--- config.mk ---
export PLATFORM = ihp-sg13g2
export DESIGN_NAME = uart_tx_core
export DESIGN_NICKNAME = d
export VERILOG_FILES = /design/src/rtl/uart_pkg.sv /design/src/rtl/uart_baud_gen.sv /design/src/rtl/uart_tx_core.sv
export SDC_FILE = /design/constraint.sdc
export NUM_CORES = 1
export LEC_CHECK = 0
export BUFFER_PORTS_ARGS = -buffer_cell sg13g2_buf_2
export CORE_UTILIZATION = 55
export DETAILED_ROUTE_END_ITERATION = 10
export GPL_ROUTABILITY_DRIVEN = 0
export PLACE_DENSITY = 0.78
export REMOVE_ABC_BUFFERS = 1
export SETUP_SLACK_MARGIN = 0.4
export SYNTH_ARGS = -nofsm -noshare
export SYNTH_HDL_FRONTEND = slang
export SYNTH_HIERARCHICAL = 1
export SYNTH_SLANG_ARGS = --single-unit
--- constraint.sdc ---
create_clock -name clk_i -period 2.96 [get_ports clk_i]
set_clock_uncertainty 0.1 [all_clocks]
set_input_delay 0.592 -clock clk_i [delete_from_list [all_inputs] [get_ports clk_i]]
set_output_delay 0.592 -clock clk_i [all_outputs]
set_load 0.02 [all_outputs]
--- src/rtl/uart_pkg.sv ---
// rtl/uart_pkg.sv - shared UART types and constants
package uart_pkg;

    typedef enum logic [2:0] {
        TX_IDLE   = 3'd0,
        TX_FETCH  = 3'd1,
        TX_LOAD   = 3'd2,
        TX_START  = 3'd3,
        TX_DATA   = 3'd4,
        TX_PARITY = 3'd5,
        TX_STOP   = 3'd6
    } tx_state_e;

    localparam int UART_DATA_BITS = 8;
    localparam int UART_MIN_DIV   = 2;

endpackage

--- src/rtl/uart_baud_gen.sv ---
// rtl/uart_baud_gen.sv - loadable bit-period down-counter shared by TX and RX
module uart_baud_gen
    import uart_pkg::*;
#(
    parameter int DIV_W = 16
) (
    input  logic             clk_i,
    input  logic             rst_ni,
    input  logic             load_i,
    input  logic [DIV_W-1:0] div_i,
    output logic             bit_tick_o
);

    logic [DIV_W-1:0] div_q;
    logic [DIV_W-1:0] cnt_q;
    logic [DIV_W-1:0] div_eff;

    // Divisors below the minimum would give a zero-length or one-cycle bit.
    assign div_eff = (div_i < DIV_W'(UART_MIN_DIV)) ? DIV_W'(UART_MIN_DIV) : div_i;

    always_ff @(posedge clk_i or negedge rst_ni) begin
        if (!rst_ni) begin
            div_q <= '0;
            cnt_q <= '0;
        end else if (load_i) begin
            div_q <= div_eff;
            cnt_q <= div_eff;
        end else if (cnt_q == DIV_W'(1)) begin
            cnt_q <= div_q;
        end else if (cnt_q != '0) begin
            cnt_q <= cnt_q - DIV_W'(1);
        end
    end

    assign bit_tick_o = (cnt_q == DIV_W'(1));

endmodule

--- src/rtl/uart_tx_core.sv ---
// rtl/uart_tx_core.sv - UART transmit engine draining a TX FIFO onto the serial pin
module uart_tx_core
    import uart_pkg::*;
#(
    parameter int DIV_W     = 16,
    parameter bit PARITY_EN = 1'b0
) (
    input  logic             clk_i,
    input  logic             rst_ni,
    input  logic             tx_en_i,
    input  logic [DIV_W-1:0] baud_div_i,
    input  logic             parity_odd_i,
    input  logic             stop2_i,
    input  logic             fifo_empty_i,
    output logic             fifo_rd_en_o,
    input  logic [7:0]       fifo_data_i,
    output logic             tx_o,
    output logic             busy_o,
    output logic             tx_done_o
);

    tx_state_e  state_q, state_d;
    logic [7:0] shift_q, shift_d;
    logic [2:0] bit_cnt_q, bit_cnt_d;
    logic       stop2_q, stop2_d;
    logic       par_q, par_d;
    logic       stop_cnt_q, stop_cnt_d;
    logic       bit_tick;
    logic       load;

    assign load = (state_q == TX_LOAD);

    uart_baud_gen #(.DIV_W(DIV_W)) u_baud (
        .clk_i      (clk_i),
        .rst_ni     (rst_ni),
        .load_i     (load),
        .div_i      (baud_div_i),
        .bit_tick_o (bit_tick)
    );

    always_ff @(posedge clk_i or negedge rst_ni) begin
        if (!rst_ni) begin
            state_q    <= TX_IDLE;
            shift_q    <= '0;
            bit_cnt_q  <= '0;
            stop2_q    <= 1'b0;
            par_q      <= 1'b0;
            stop_cnt_q <= 1'b0;
        end else begin
            state_q    <= state_d;
            shift_q    <= shift_d;
            bit_cnt_q  <= bit_cnt_d;
            stop2_q    <= stop2_d;
            par_q      <= par_d;
            stop_cnt_q <= stop_cnt_d;
        end
    end

    always_comb begin
        state_d      = state_q;
        shift_d      = shift_q;
        bit_cnt_d    = bit_cnt_q;
        stop2_d      = stop2_q;
        par_d        = par_q;
        stop_cnt_d   = stop_cnt_q;
        fifo_rd_en_o = 1'b0;
        tx_done_o    = 1'b0;
        tx_o         = 1'b1;
        busy_o       = (state_q != TX_IDLE);

        unique case (state_q)
            TX_IDLE: begin
                if (tx_en_i && !fifo_empty_i) state_d = TX_FETCH;
            end
            TX_FETCH: begin
                fifo_rd_en_o = 1'b1;
                state_d      = TX_LOAD;
            end
            TX_LOAD: begin
                // Parity is fixed from the whole byte here, so it survives the shifting.
                shift_d    = fifo_data_i;
                stop2_d    = stop2_i;
                par_d      = (^fifo_data_i) ^ parity_odd_i;
                bit_cnt_d  = '0;
                stop_cnt_d = 1'b0;
                state_d    = TX_START;
            end
            TX_START: begin
                tx_o = 1'b0;
                if (bit_tick) state_d = TX_DATA;
            end
            TX_DATA: begin
                tx_o = shift_q[0];
                if (bit_tick) begin
                    shift_d   = shift_q >> 1;
                    bit_cnt_d = bit_cnt_q + 3'd1;
                    if (bit_cnt_q == 3'(UART_DATA_BITS - 1)) begin
                        state_d = PARITY_EN ? TX_PARITY : TX_STOP;
                    end
                end
            end
            TX_PARITY: begin
                tx_o = par_q;
                if (bit_tick) state_d = TX_STOP;
            end
            TX_STOP: begin
                if (bit_tick) begin
                    if (stop2_q && !stop_cnt_q) begin
                        stop_cnt_d = 1'b1;
                    end else begin
                        stop_cnt_d = 1'b0;
                        tx_done_o  = 1'b1;
                        state_d    = TX_IDLE;
                    end
                end
            end
            default: state_d = TX_IDLE;
        endcase
    end

endmodule

--- ihp-sg13g2_excerpts/config.mk ---
# Some lines of ihp-sg13g2/config.mk
# A value set with ?= is a default, which the design's own settings replace.
export DONT_USE_CELLS += \
sg13g2_lgcp_1 \
sg13g2_sighold \
sg13g2_slgcp_1 \
sg13g2_dfrbp_2
export MIN_ROUTING_LAYER    ?= Metal2
export MAX_ROUTING_LAYER    ?= Metal5
--- ihp-sg13g2_excerpts/tech.lef ---
# Some lines of ihp-sg13g2/lef/sg13g2_tech.lef
LAYER Metal1
  TYPE ROUTING ;
  DIRECTION HORIZONTAL ;
  PITCH 0.42 ;
  WIDTH 0.16 ;
END Metal1
LAYER Metal2
  TYPE ROUTING ;
  DIRECTION VERTICAL ;
  PITCH 0.48 ;
  WIDTH 0.20 ;
END Metal2
LAYER Metal3
  TYPE ROUTING ;
  DIRECTION HORIZONTAL ;
  PITCH 0.42 ;
  WIDTH 0.20 ;
END Metal3
LAYER Metal4
  TYPE ROUTING ;
  DIRECTION VERTICAL ;
  PITCH 0.48 ;
  WIDTH 0.20 ;
END Metal4
LAYER Metal5
  TYPE ROUTING ;
  DIRECTION HORIZONTAL ;
  PITCH 0.42 ;
  WIDTH 0.20 ;
END Metal5
# Some lines of ihp-sg13g2/lef/sg13g2_stdcell.lef
SITE CoreSite
  CLASS CORE ;
  SIZE 0.48 BY 3.78 ;
END CoreSite
--- ihp-sg13g2_excerpts/setRC.tcl ---
# Some lines of ihp-sg13g2/setRC.tcl
# kohm/um and pF/um, for estimates until the routed wires are extracted.
set_layer_rc -layer Metal2 -resistance 2.53519E-03 -capacitance 1.69121E-04
set_layer_rc -layer Metal3 -resistance 1.54329E-03 -capacitance 1.82832E-04
set_layer_rc -layer Metal4 -resistance 6.31424E-04 -capacitance 1.66454E-04
set_layer_rc -layer Metal5 -resistance 6.84051E-04 -capacitance 8.57431E-05
set_wire_rc -signal -resistance 2.07259E-03 -capacitance 1.73072E-04
set_wire_rc -clock -resistance 2.48603E-03 -capacitance 1.44812E-04
--- ihp-sg13g2_excerpts/cells.lib ---
/* An excerpt, not the whole library; the values are those that the flow read. Cells: for some kinds
   of gate, the type with the most instances after synthesis. It also covers part of the worst setup
   path after layout. Delay tables are given for some arcs of that path. Other cells, attributes and
   tables are omitted. */
/* ihp-sg13g2/lib/sg13g2_stdcell_typ_1p20V_25C.lib */
library (sg13g2_stdcell_typ_1p20V_25C) {
  delay_model : table_lookup;
  capacitive_load_unit (1,pf);
  leakage_power_unit : "1pW";
  time_unit : "1ns";
  voltage_unit : "1V";
  nom_temperature : 25;
  nom_voltage : 1.2;
  operating_conditions (sg13g2_stdcell_typ_1p20V_25C) {
    process : 1;
    temperature : 25;
    voltage : 1.2;
  }
  lu_table_template (TIMING_DELAY_7x7ds1) {
    variable_1 : input_net_transition;
    variable_2 : total_output_net_capacitance;
  }
  cell (sg13g2_a21oi_1) {
    area : 9.072;
    cell_leakage_power : 114.477;
    pin (Y) {
      direction : "output";
      function : "!((A1*A2)+B1)";
    }
    pin (A1) {
      direction : "input";
      capacitance : 0.00301392;
      rise_capacitance : 0.00298592;
      fall_capacitance : 0.00304192;
    }
    pin (A2) {
      direction : "input";
      capacitance : 0.00304949;
      rise_capacitance : 0.00309582;
      fall_capacitance : 0.00300316;
    }
    pin (B1) {
      direction : "input";
      capacitance : 0.00287829;
      rise_capacitance : 0.0029488;
      fall_capacitance : 0.00280779;
    }
  }
  cell (sg13g2_and3_1) {
    area : 12.7008;
    pin (X) {
      direction : "output";
      function : "(A*B*C)";
      timing () {
        related_pin : "C";
        timing_sense : positive_unate;
        timing_type : combinational;
        cell_rise (TIMING_DELAY_7x7ds1) {
          index_1 ("0.0186, 0.0966, 0.174, 0.3294, 0.6408, 1.263, 2.5074");
          index_2 ("0.001, 0.0234, 0.039, 0.0648, 0.108, 0.18, 0.3");
          values ( \
            "0.102966, 0.178324, 0.22243, 0.294124, 0.413739, 0.612853, 0.944214", \
            "0.132, 0.208011, 0.252019, 0.323793, 0.443281, 0.642261, 0.973695", \
            "0.152779, 0.230248, 0.274508, 0.346346, 0.466001, 0.665074, 0.997022", \
            "0.18448, 0.264937, 0.309197, 0.381143, 0.500783, 0.699853, 1.03113", \
            "0.230182, 0.31692, 0.361601, 0.433694, 0.553215, 0.752401, 1.08406", \
            "0.288852, 0.39, 0.4359, 0.508476, 0.62829, 0.827051, 1.15799", \
            "0.366046, 0.489932, 0.541633, 0.617824, 0.73948, 0.938305, 1.27002" \
          );
        }
      }
    }
    pin (A) {
      direction : "input";
      capacitance : 0.00253572;
      rise_capacitance : 0.0025286;
      fall_capacitance : 0.00254283;
    }
    pin (B) {
      direction : "input";
      capacitance : 0.00251441;
      rise_capacitance : 0.00255653;
      fall_capacitance : 0.00247229;
    }
    pin (C) {
      direction : "input";
      capacitance : 0.00252248;
      rise_capacitance : 0.00257661;
      fall_capacitance : 0.00246835;
    }
  }
  cell (sg13g2_dfrbpq_1) {
    area : 48.9888;
    cell_leakage_power : 510.516;
    pin (Q) {
      direction : "output";
      function : "IQ";
    }
    pin (CLK) {
      direction : "input";
      capacitance : 0.00276968;
      rise_capacitance : 0.00296935;
      fall_capacitance : 0.00253673;
    }
    pin (D) {
      direction : "input";
      capacitance : 0.00141962;
      rise_capacitance : 0.00140953;
      fall_capacitance : 0.00142972;
    }
    pin (RESET_B) {
      direction : "input";
      capacitance : 0.00508666;
      rise_capacitance : 0.00509659;
      fall_capacitance : 0.00507838;
    }
    ff (IQ,IQN) {
      clear : "RESET_B'";
      clocked_on : "CLK";
      next_state : "D";
    }
  }
  cell (sg13g2_nand2_1) {
    area : 7.2576;
    cell_leakage_power : 81.2456;
    pin (Y) {
      direction : "output";
      function : "!(A*B)";
    }
    pin (A) {
      direction : "input";
      capacitance : 0.00288593;
      rise_capacitance : 0.00292764;
      fall_capacitance : 0.00284422;
    }
    pin (B) {
      direction : "input";
      capacitance : 0.00297812;
      rise_capacitance : 0.00309603;
      fall_capacitance : 0.0028602;
    }
  }
  cell (sg13g2_nor4_1) {
    area : 10.8864;
    pin (Y) {
      direction : "output";
      function : "!(A+B+C+D)";
      timing () {
        related_pin : "A";
        timing_sense : negative_unate;
        timing_type : combinational;
        cell_rise (TIMING_DELAY_7x7ds1) {
          index_1 ("0.0186, 0.0966, 0.174, 0.3294, 0.6408, 1.263, 2.5074");
          index_2 ("0.001, 0.0234, 0.039, 0.0648, 0.108, 0.18, 0.3");
          values ( \
            "0.11587, 0.382602, 0.56597, 0.868755, 1.37557, 2.22015, 3.62772", \
            "0.141161, 0.408673, 0.592505, 0.895954, 1.40331, 2.24826, 3.6561", \
            "0.158012, 0.427982, 0.612178, 0.915749, 1.42368, 2.26837, 3.67606", \
            "0.18102, 0.462158, 0.646941, 0.950795, 1.46273, 2.30383, 3.71338", \
            "0.208862, 0.519243, 0.710474, 1.01744, 1.52613, 2.37165, 3.78028", \
            "0.236476, 0.607658, 0.814623, 1.13724, 1.65633, 2.50466, 3.91235", \
            "0.267911, 0.735866, 0.97832, 1.33281, 1.88841, 2.76148, 4.1777" \
          );
        }
      }
    }
    pin (A) {
      direction : "input";
      capacitance : 0.00298675;
      rise_capacitance : 0.0029524;
      fall_capacitance : 0.00302109;
    }
    pin (B) {
      direction : "input";
      capacitance : 0.003003;
      rise_capacitance : 0.00299387;
      fall_capacitance : 0.00301212;
    }
    pin (C) {
      direction : "input";
      capacitance : 0.00297233;
      rise_capacitance : 0.00298617;
      fall_capacitance : 0.00295848;
    }
    pin (D) {
      direction : "input";
      capacitance : 0.00283259;
      rise_capacitance : 0.00292446;
      fall_capacitance : 0.00274073;
    }
  }
  cell (sg13g2_o21ai_1) {
    area : 9.072;
    cell_leakage_power : 126.64;
    pin (Y) {
      direction : "output";
      function : "!((A1+A2)*B1)";
    }
    pin (A1) {
      direction : "input";
      capacitance : 0.00337155;
      rise_capacitance : 0.00346418;
      fall_capacitance : 0.00327892;
    }
    pin (A2) {
      direction : "input";
      capacitance : 0.0033406;
      rise_capacitance : 0.00352754;
      fall_capacitance : 0.00315366;
    }
    pin (B1) {
      direction : "input";
      capacitance : 0.00320963;
      rise_capacitance : 0.00329962;
      fall_capacitance : 0.00311964;
    }
  }
  cell (sg13g2_or2_1) {
    area : 9.072;
    pin (X) {
      direction : "output";
      function : "(A+B)";
      timing () {
        related_pin : "B";
        timing_sense : positive_unate;
        timing_type : combinational;
        cell_fall (TIMING_DELAY_7x7ds1) {
          index_1 ("0.0186, 0.0966, 0.174, 0.3294, 0.6408, 1.263, 2.5074");
          index_2 ("0.001, 0.0234, 0.039, 0.0648, 0.108, 0.18, 0.3");
          values ( \
            "0.0860163, 0.150795, 0.186651, 0.244755, 0.340859, 0.500857, 0.767174", \
            "0.117977, 0.183621, 0.219802, 0.277703, 0.373874, 0.533891, 0.800031", \
            "0.140645, 0.207804, 0.244218, 0.302437, 0.398807, 0.558768, 0.825166", \
            "0.173712, 0.24389, 0.280525, 0.338969, 0.435678, 0.595908, 0.862273", \
            "0.219241, 0.296161, 0.333912, 0.39195, 0.488291, 0.648049, 0.914875", \
            "0.278542, 0.368128, 0.406942, 0.465618, 0.561354, 0.720658, 0.987016", \
            "0.355177, 0.464747, 0.507278, 0.568846, 0.667107, 0.827075, 1.09223" \
          );
        }
      }
    }
    pin (A) {
      direction : "input";
      capacitance : 0.00246875;
      rise_capacitance : 0.0024593;
      fall_capacitance : 0.00247819;
    }
    pin (B) {
      direction : "input";
      capacitance : 0.00229712;
      rise_capacitance : 0.00234896;
      fall_capacitance : 0.00224527;
    }
  }
}
# Word level (Yosys, flattened, before mapping)
# Index checks and enable logic that the tools add are counted.
# classes
mux,24
reduce_logical,14
n_eq_ne,15
add_sub_neg,2
bitwise_logic,1
n_lt_le_gt_ge,1
# op_table
cell,n
16-bit 2-to-1 mux,4
3-bit 2-to-1 mux,8
3-bit case mux with 7 select lines,1
"16-bit by 1-bit equality test with 1-bit output, second input constant",1
"16-bit by 2-bit < comparator with 1-bit output, second input constant",1
8-bit case mux with 2 select lines,1
16-bit nonzero test,1
"16-bit by 1-bit subtractor with 16-bit output, second input constant",1
"2-bit != test, second input constant",7
"3-bit equality test, second input constant",4
8-bit 2-to-1 mux,1
8-bit parity,1
7-bit AND reduction,1
"3-bit by 2-bit equality test with 1-bit output, second input constant",2
1-bit 2-to-1 mux,6
3-bit case mux with 2 select lines,1
3-bit nonzero test,2
2-bit AND reduction,2
2-bit nonzero test,2
"3-bit by 1-bit adder with 3-bit output, second input constant",1
"3-bit by 1-bit equality test with 1-bit output, second input constant",1
3-bit zero test,1
1-bit case mux with 3 select lines,1
1-bit logical AND,2
other kinds (3),4
# word_totals
elab_cells,65
output_inout_bits,4
reg_bits,49
input_bits,30

# Longest topological paths before layout
# logic_depth
ltp_word,5
ltp_mapped,11

# Cells and area by module
# Netlist, hierarchy kept.
# modules_own_cells
mod,seq_area_each_um2,area_each_um2,n_inst,cells_each
uart_baud_gen,1567.6,2884.7,1,168
uart_tx_core,832.8,1857.9,1,109

# Worst setup path before layout
# OpenSTA, ideal clock, no wires.
# synth_path
path_type,register to output
from,reg u_baud.cnt_q[12]
to,out tx_done_o
path_stages_with_launch,10
arrival_time_ns,1.282
required_time_ns,2.268
path_slack_ns,0.986
cell_sequence,dfrbpq_1 > nor4_1 > and2_1 > and3_1 > buf_2 > buf_8 > buf_8 > nand2_2 > or2_1 > nor2b_1
# synth_between
elab_chain_cells,3
# synth_rtl
item,line,rtl
start: declaration,uart_baud_gen.sv:15,logic [DIV_W-1:0] cnt_q;
start signal: assignment,uart_baud_gen.sv:27,cnt_q <= div_eff;
start signal: assignment,uart_baud_gen.sv:29,cnt_q <= div_q;
start signal: assignment,uart_baud_gen.sv:31,cnt_q <= cnt_q - DIV_W'(1);
16-bit by 1-bit equality test with 1-bit output,uart_baud_gen.sv:35,assign bit_tick_o = (cnt_q == DIV_W'(1));
named net bit_tick,uart_tx_core.sv:28,logic bit_tick;
1-bit 2-to-1 mux,uart_tx_core.sv:107,if (bit_tick) begin
1-bit 2-to-1 mux,uart_tx_core.sv:71,unique case (state_q)
end: declaration,uart_tx_core.sv:19,output logic tx_done_o
# The timed path passes the listed nets, and every way through them passes these cells.

# Final worst setup path
# Same ends and word-level chain as after synthesis.

# The excerpt's cells in the synthesized netlist
# synth_cell_usage
lib_cell,n,total_area_um2
dfrbpq_1,49,2400.5
o21ai_1,45,408.2
nand2_1,22,159.7
a21oi_1,21,190.5
nor4_1,5,54.4
or2_1,2,18.1
and3_1,1,12.7
other types (23),132,1498.4
all cells,277,4742.6

# Cell delays on the worst setup path of the routed design
# Loads are pin plus wire capacitance. Wire resistance can move a delay away from a plain table lookup.
# layout_path_start
path_type,register to output
launch_clk_at_ns,0.2392
# layout_arcs
lib_cell,pins,edge_in_out,input_wire_delay_ns,input_slew_ns,fanout,load_pF,cell_delay_ns
dfrbpq_1,CLK->Q,rise->fall,0.0000,0.0498,5,0.0227,0.2222
nor4_1,A->Y,fall->rise,0.0002,0.0766,3,0.0111,0.2553
and2_1,A->X,rise->rise,0.0001,0.2467,4,0.0184,0.1895
and3_1,C->X,rise->rise,0.0002,0.0887,7,0.0340,0.2347
nand2_2,B->Y,rise->fall,0.0006,0.1502,3,0.0111,0.0943
or2_1,B->X,fall->fall,0.0000,0.0613,2,0.0080,0.1239
nor2b_1,A->Y,fall->rise,0.0001,0.0416,1,0.0044,0.0628
buf_2,A->X,rise->rise,0.0000,0.0573,1,0.0229,0.1082
# layout_path_end
arrival_time_ns,1.5317
required_time_ns,2.2680
path_slack_ns,0.7363

==> results.py <==
metrics = {
    "die": {
        "initial_core_util_pct": 56.7,
        "chipWidth_um": 128,
        "design.core.area_um2": 8360,
        "floorplan.io_pins": 34,
        "dieArea_um2": 16300,
        "std_cell_rows": 24,
        "die_height_um": 128,
        "tap-cell-count": 0,
    },
    "timing": {
        "finalMaxSlewViolations": 0,
        "max_fanout_violation_count": 0,
        "hold_violations": 0,
        "relative_max_transition_margin_pct": 87.1,
        "tns_ns": 0,
        "hold-worst-slack_ns": 0.195,
        "worstMarginPinSlew_ns": 0.324,
        "finalCriticalPeriod_ns": 2.22,
        "period_utilisation_layout_pct": 75.1,
        "setup_viol_count_final": 0,
        "fmaxAchievable_mhz": 450,
        "unrepaired_setup_endpoints_after_global_routing": "no",
        "postLayoutSetupSlackWorst_ns": 0.736,
    },
    "job": {
        "cap_viol_max_count": 0,
    },
    "grt": {
        "grt_util_all_layers_pct": 7.04,
        "number_of_antenna_violations_at_the_first_check_in_global_routing": 0,
        "globalRouteOverflowTotal": 0,
        "first_global_vias": 2163,
        "grt_max_degree": 9,
        "grt_first_pass_wirelength_um": 12800,
    },
    "power": {
        "power-per-cell-area_nw_per_um2": 291,
        "p_leak_nw": 222,
        "ir_drop_v": 0.00306,
    },
    "final_layout": {
        "utilization_pct": 62.3,
        "syn_to_final_growth_pct": 9.91,
        "design.final.nets": 361,
        "antenna_cells": 0,
        "postLayoutCellArea_um2": 5210,
        "final_layout_size_suffix_gt1_share_pct": 14.6,
    },
    "cts": {
        "sink_count": 49,
        "tritoncts": "built",
        "clockRootBuffer": "buf_4",
        "cts-resized-gates": 0,
        "clk-insertion-delay-late_ns": 0.24,
        "h-tree-depth": 3,
        "cts_setup_buffers": 0,
        "clock_tree.buffer_depth": 2,
        "worst_setup_hold_path_clk_slew_ns": 0.05,
        "hold_buffers": 0,
        "numCtsBuffers": 9,
    },
    "routing": {
        "detail_route.drc_violations": 0,
        "wl_um": 8030,
        "viasPerCell": 6.37,
        "via_count": 2139,
        "drtIter0Drc": 163,
        "ant_nets": 0,
        "routedWlPerCell_um": 23.9,
        "detailedRoute.firstPassIterationCount": 4,
    },
    "place": {
        "dp.final_hpwl_um": 6130,
        "placed_cell_area_um2": 5040,
        "portBuffers": 33,
        "post-place-ws_ns": 1.03,
    },
    "critical_path": {
        "rr_startpoint": "u_baud/cnt_q[12]",
        "worst_setup_path_startpoint": "u_baud/cnt_q[12]",
        "critPathMaxFanout": 7,
        "cp-end-kind": "output port",
        "worst_setup_path_start_kind": "register",
        "worst_ep_arrival_time_ns": 1.53,
        "path_class": "register to output port",
        "worst-endpoint-required_ns": 2.27,
    },
    "run_status": {
        "outcome": "finished clean",
    },
    "min_path": {
        "worst_hold_startpoint": "u_baud/div_q[0]",
        "holdCritPathClass": "register to register",
    },
    "yosys": {
        "synthDominantAreaCellType": "dfrbpq_1",
        "synth-warning-count": 4,
        "yosys.cell_types.count": 30,
        "yosysSeqAreaShare_pct": 50.6,
        "syn_avg_cell_area_um2": 17.1,
        "yosys.area.top_type_share_pct": 50.6,
        "netlist_area_um2": 4740,
        "leading_register_cell_type_out_of_synthesis": "dfrbpq_1",
        "ys_top_cells_by_area": "dfrbpq_1, o21ai_1, mux2_1",
        "syn-instance-count": 277,
        "synth.ff_latch_count": 49,
    },
}
[cell usage after synthesis (all sizes together), types with 6 or more instances]
library cell and number:
dfrbpq 49, a21oi 21, mux2 20, o21ai 45, nor2b 6, inv 20
nand2 24, nor2 16, xnor2 10, a22oi 7, nand2b 8, nor4 8
buf 12
[layout make-up]
cell class                 instances  area (um^2)
timing repair buffer              55          459
clock inverter                     7         38.1
inverter                          20          111
fill                             436         3150
sequential                        49         2400
clock buffer                       9          131
multi-input combinational        196         2070
[metal layers]
layer / vias to the layer above / wire, um / GRT usage (%)
Metal1: 1117 / - / -
Metal2: 989 / 4270 / 17.7
Metal3: 31 / 3600 / 11.2
Metal4: 2 / 149 / 0
Metal5: - / 4 / 0
[power by group]
part | internal, mW | total [mW] | switching, mW
logic | 0.0959 | 0.190 | 0.0946
clock network | 0.119 | 0.275 | 0.156
registers | 0.997 | 1.05 | 0.0546
total | 1.21 | 1.52 | 0.305
[worst max-delay path, cell delays in order (launching register included)]
cell and delay [ns]:
dfrbpq_1 0.22, nor4_1 0.26, and2_1 0.19, and3_1 0.23, nand2_2 0.09, or2_1 0.12
nor2b_1 0.06, buf_2 0.11
[logic make-up after synthesis]
logic type	synth area share, %
AOI/OAI and AO/OA	16.0
xor gates and xnor gates	3.98
buffers and inverters	5.66
DFF	50.6
muxes	7.65
and+or+nand+nor	16.1
[registers in the layout (all words and copies together) (netlist names)]
name	flops
bit_cnt_q	3
par_q	1
shift_q	8
state_q	3
stop2_q	1
stop_cnt_q	1
u_baud/cnt_q	16
u_baud/div_q	16
[metrics by stage]
step | instances | total power [mW]
after floorplan | 265 | 1.18
after global placement | 320 | 1.24
after detailed placement | 320 | 1.25
after CTS | 336 | 1.52
after global routing | 336 | 1.58
final | 336 | 1.52
[layout by cell type (no fill, tap or decap), drive strengths merged, types with 3 or more instances in the layout]
cell type | netlist | routed
xnor2 | 10 | 10
mux2 | 20 | 20
nor2 | 16 | 16
a21oi | 21 | 21
nor2b | 6 | 6
nand3 | 5 | 5
inv | 20 | 27
nand2b | 8 | 8
and2 | 5 | 5
a221oi | 4 | 4
buf | 12 | 64
a22oi | 7 | 7
o21ai | 45 | 45
nand2 | 24 | 24
nor4 | 8 | 8
dfrbpq | 49 | 49
xor2 | 3 | 3
nor3 | 5 | 5
[final timing paths]
kind	end	depth (start not counted)	slack, ns
worst max-delay path	tx_done_o	7	0.74
worst max register to register	bit_cnt_q[2]	9	1.18
max in group asynchronous	u_baud/cnt_q[3]	4	1.59
worst min-delay path	u_baud/div_q[0]	2	0.20
min in group asynchronous	bit_cnt_q[1]	1	0.43
worst min register to register	u_baud/div_q[0]	2	0.20
(Power assumes the default switching activity.)
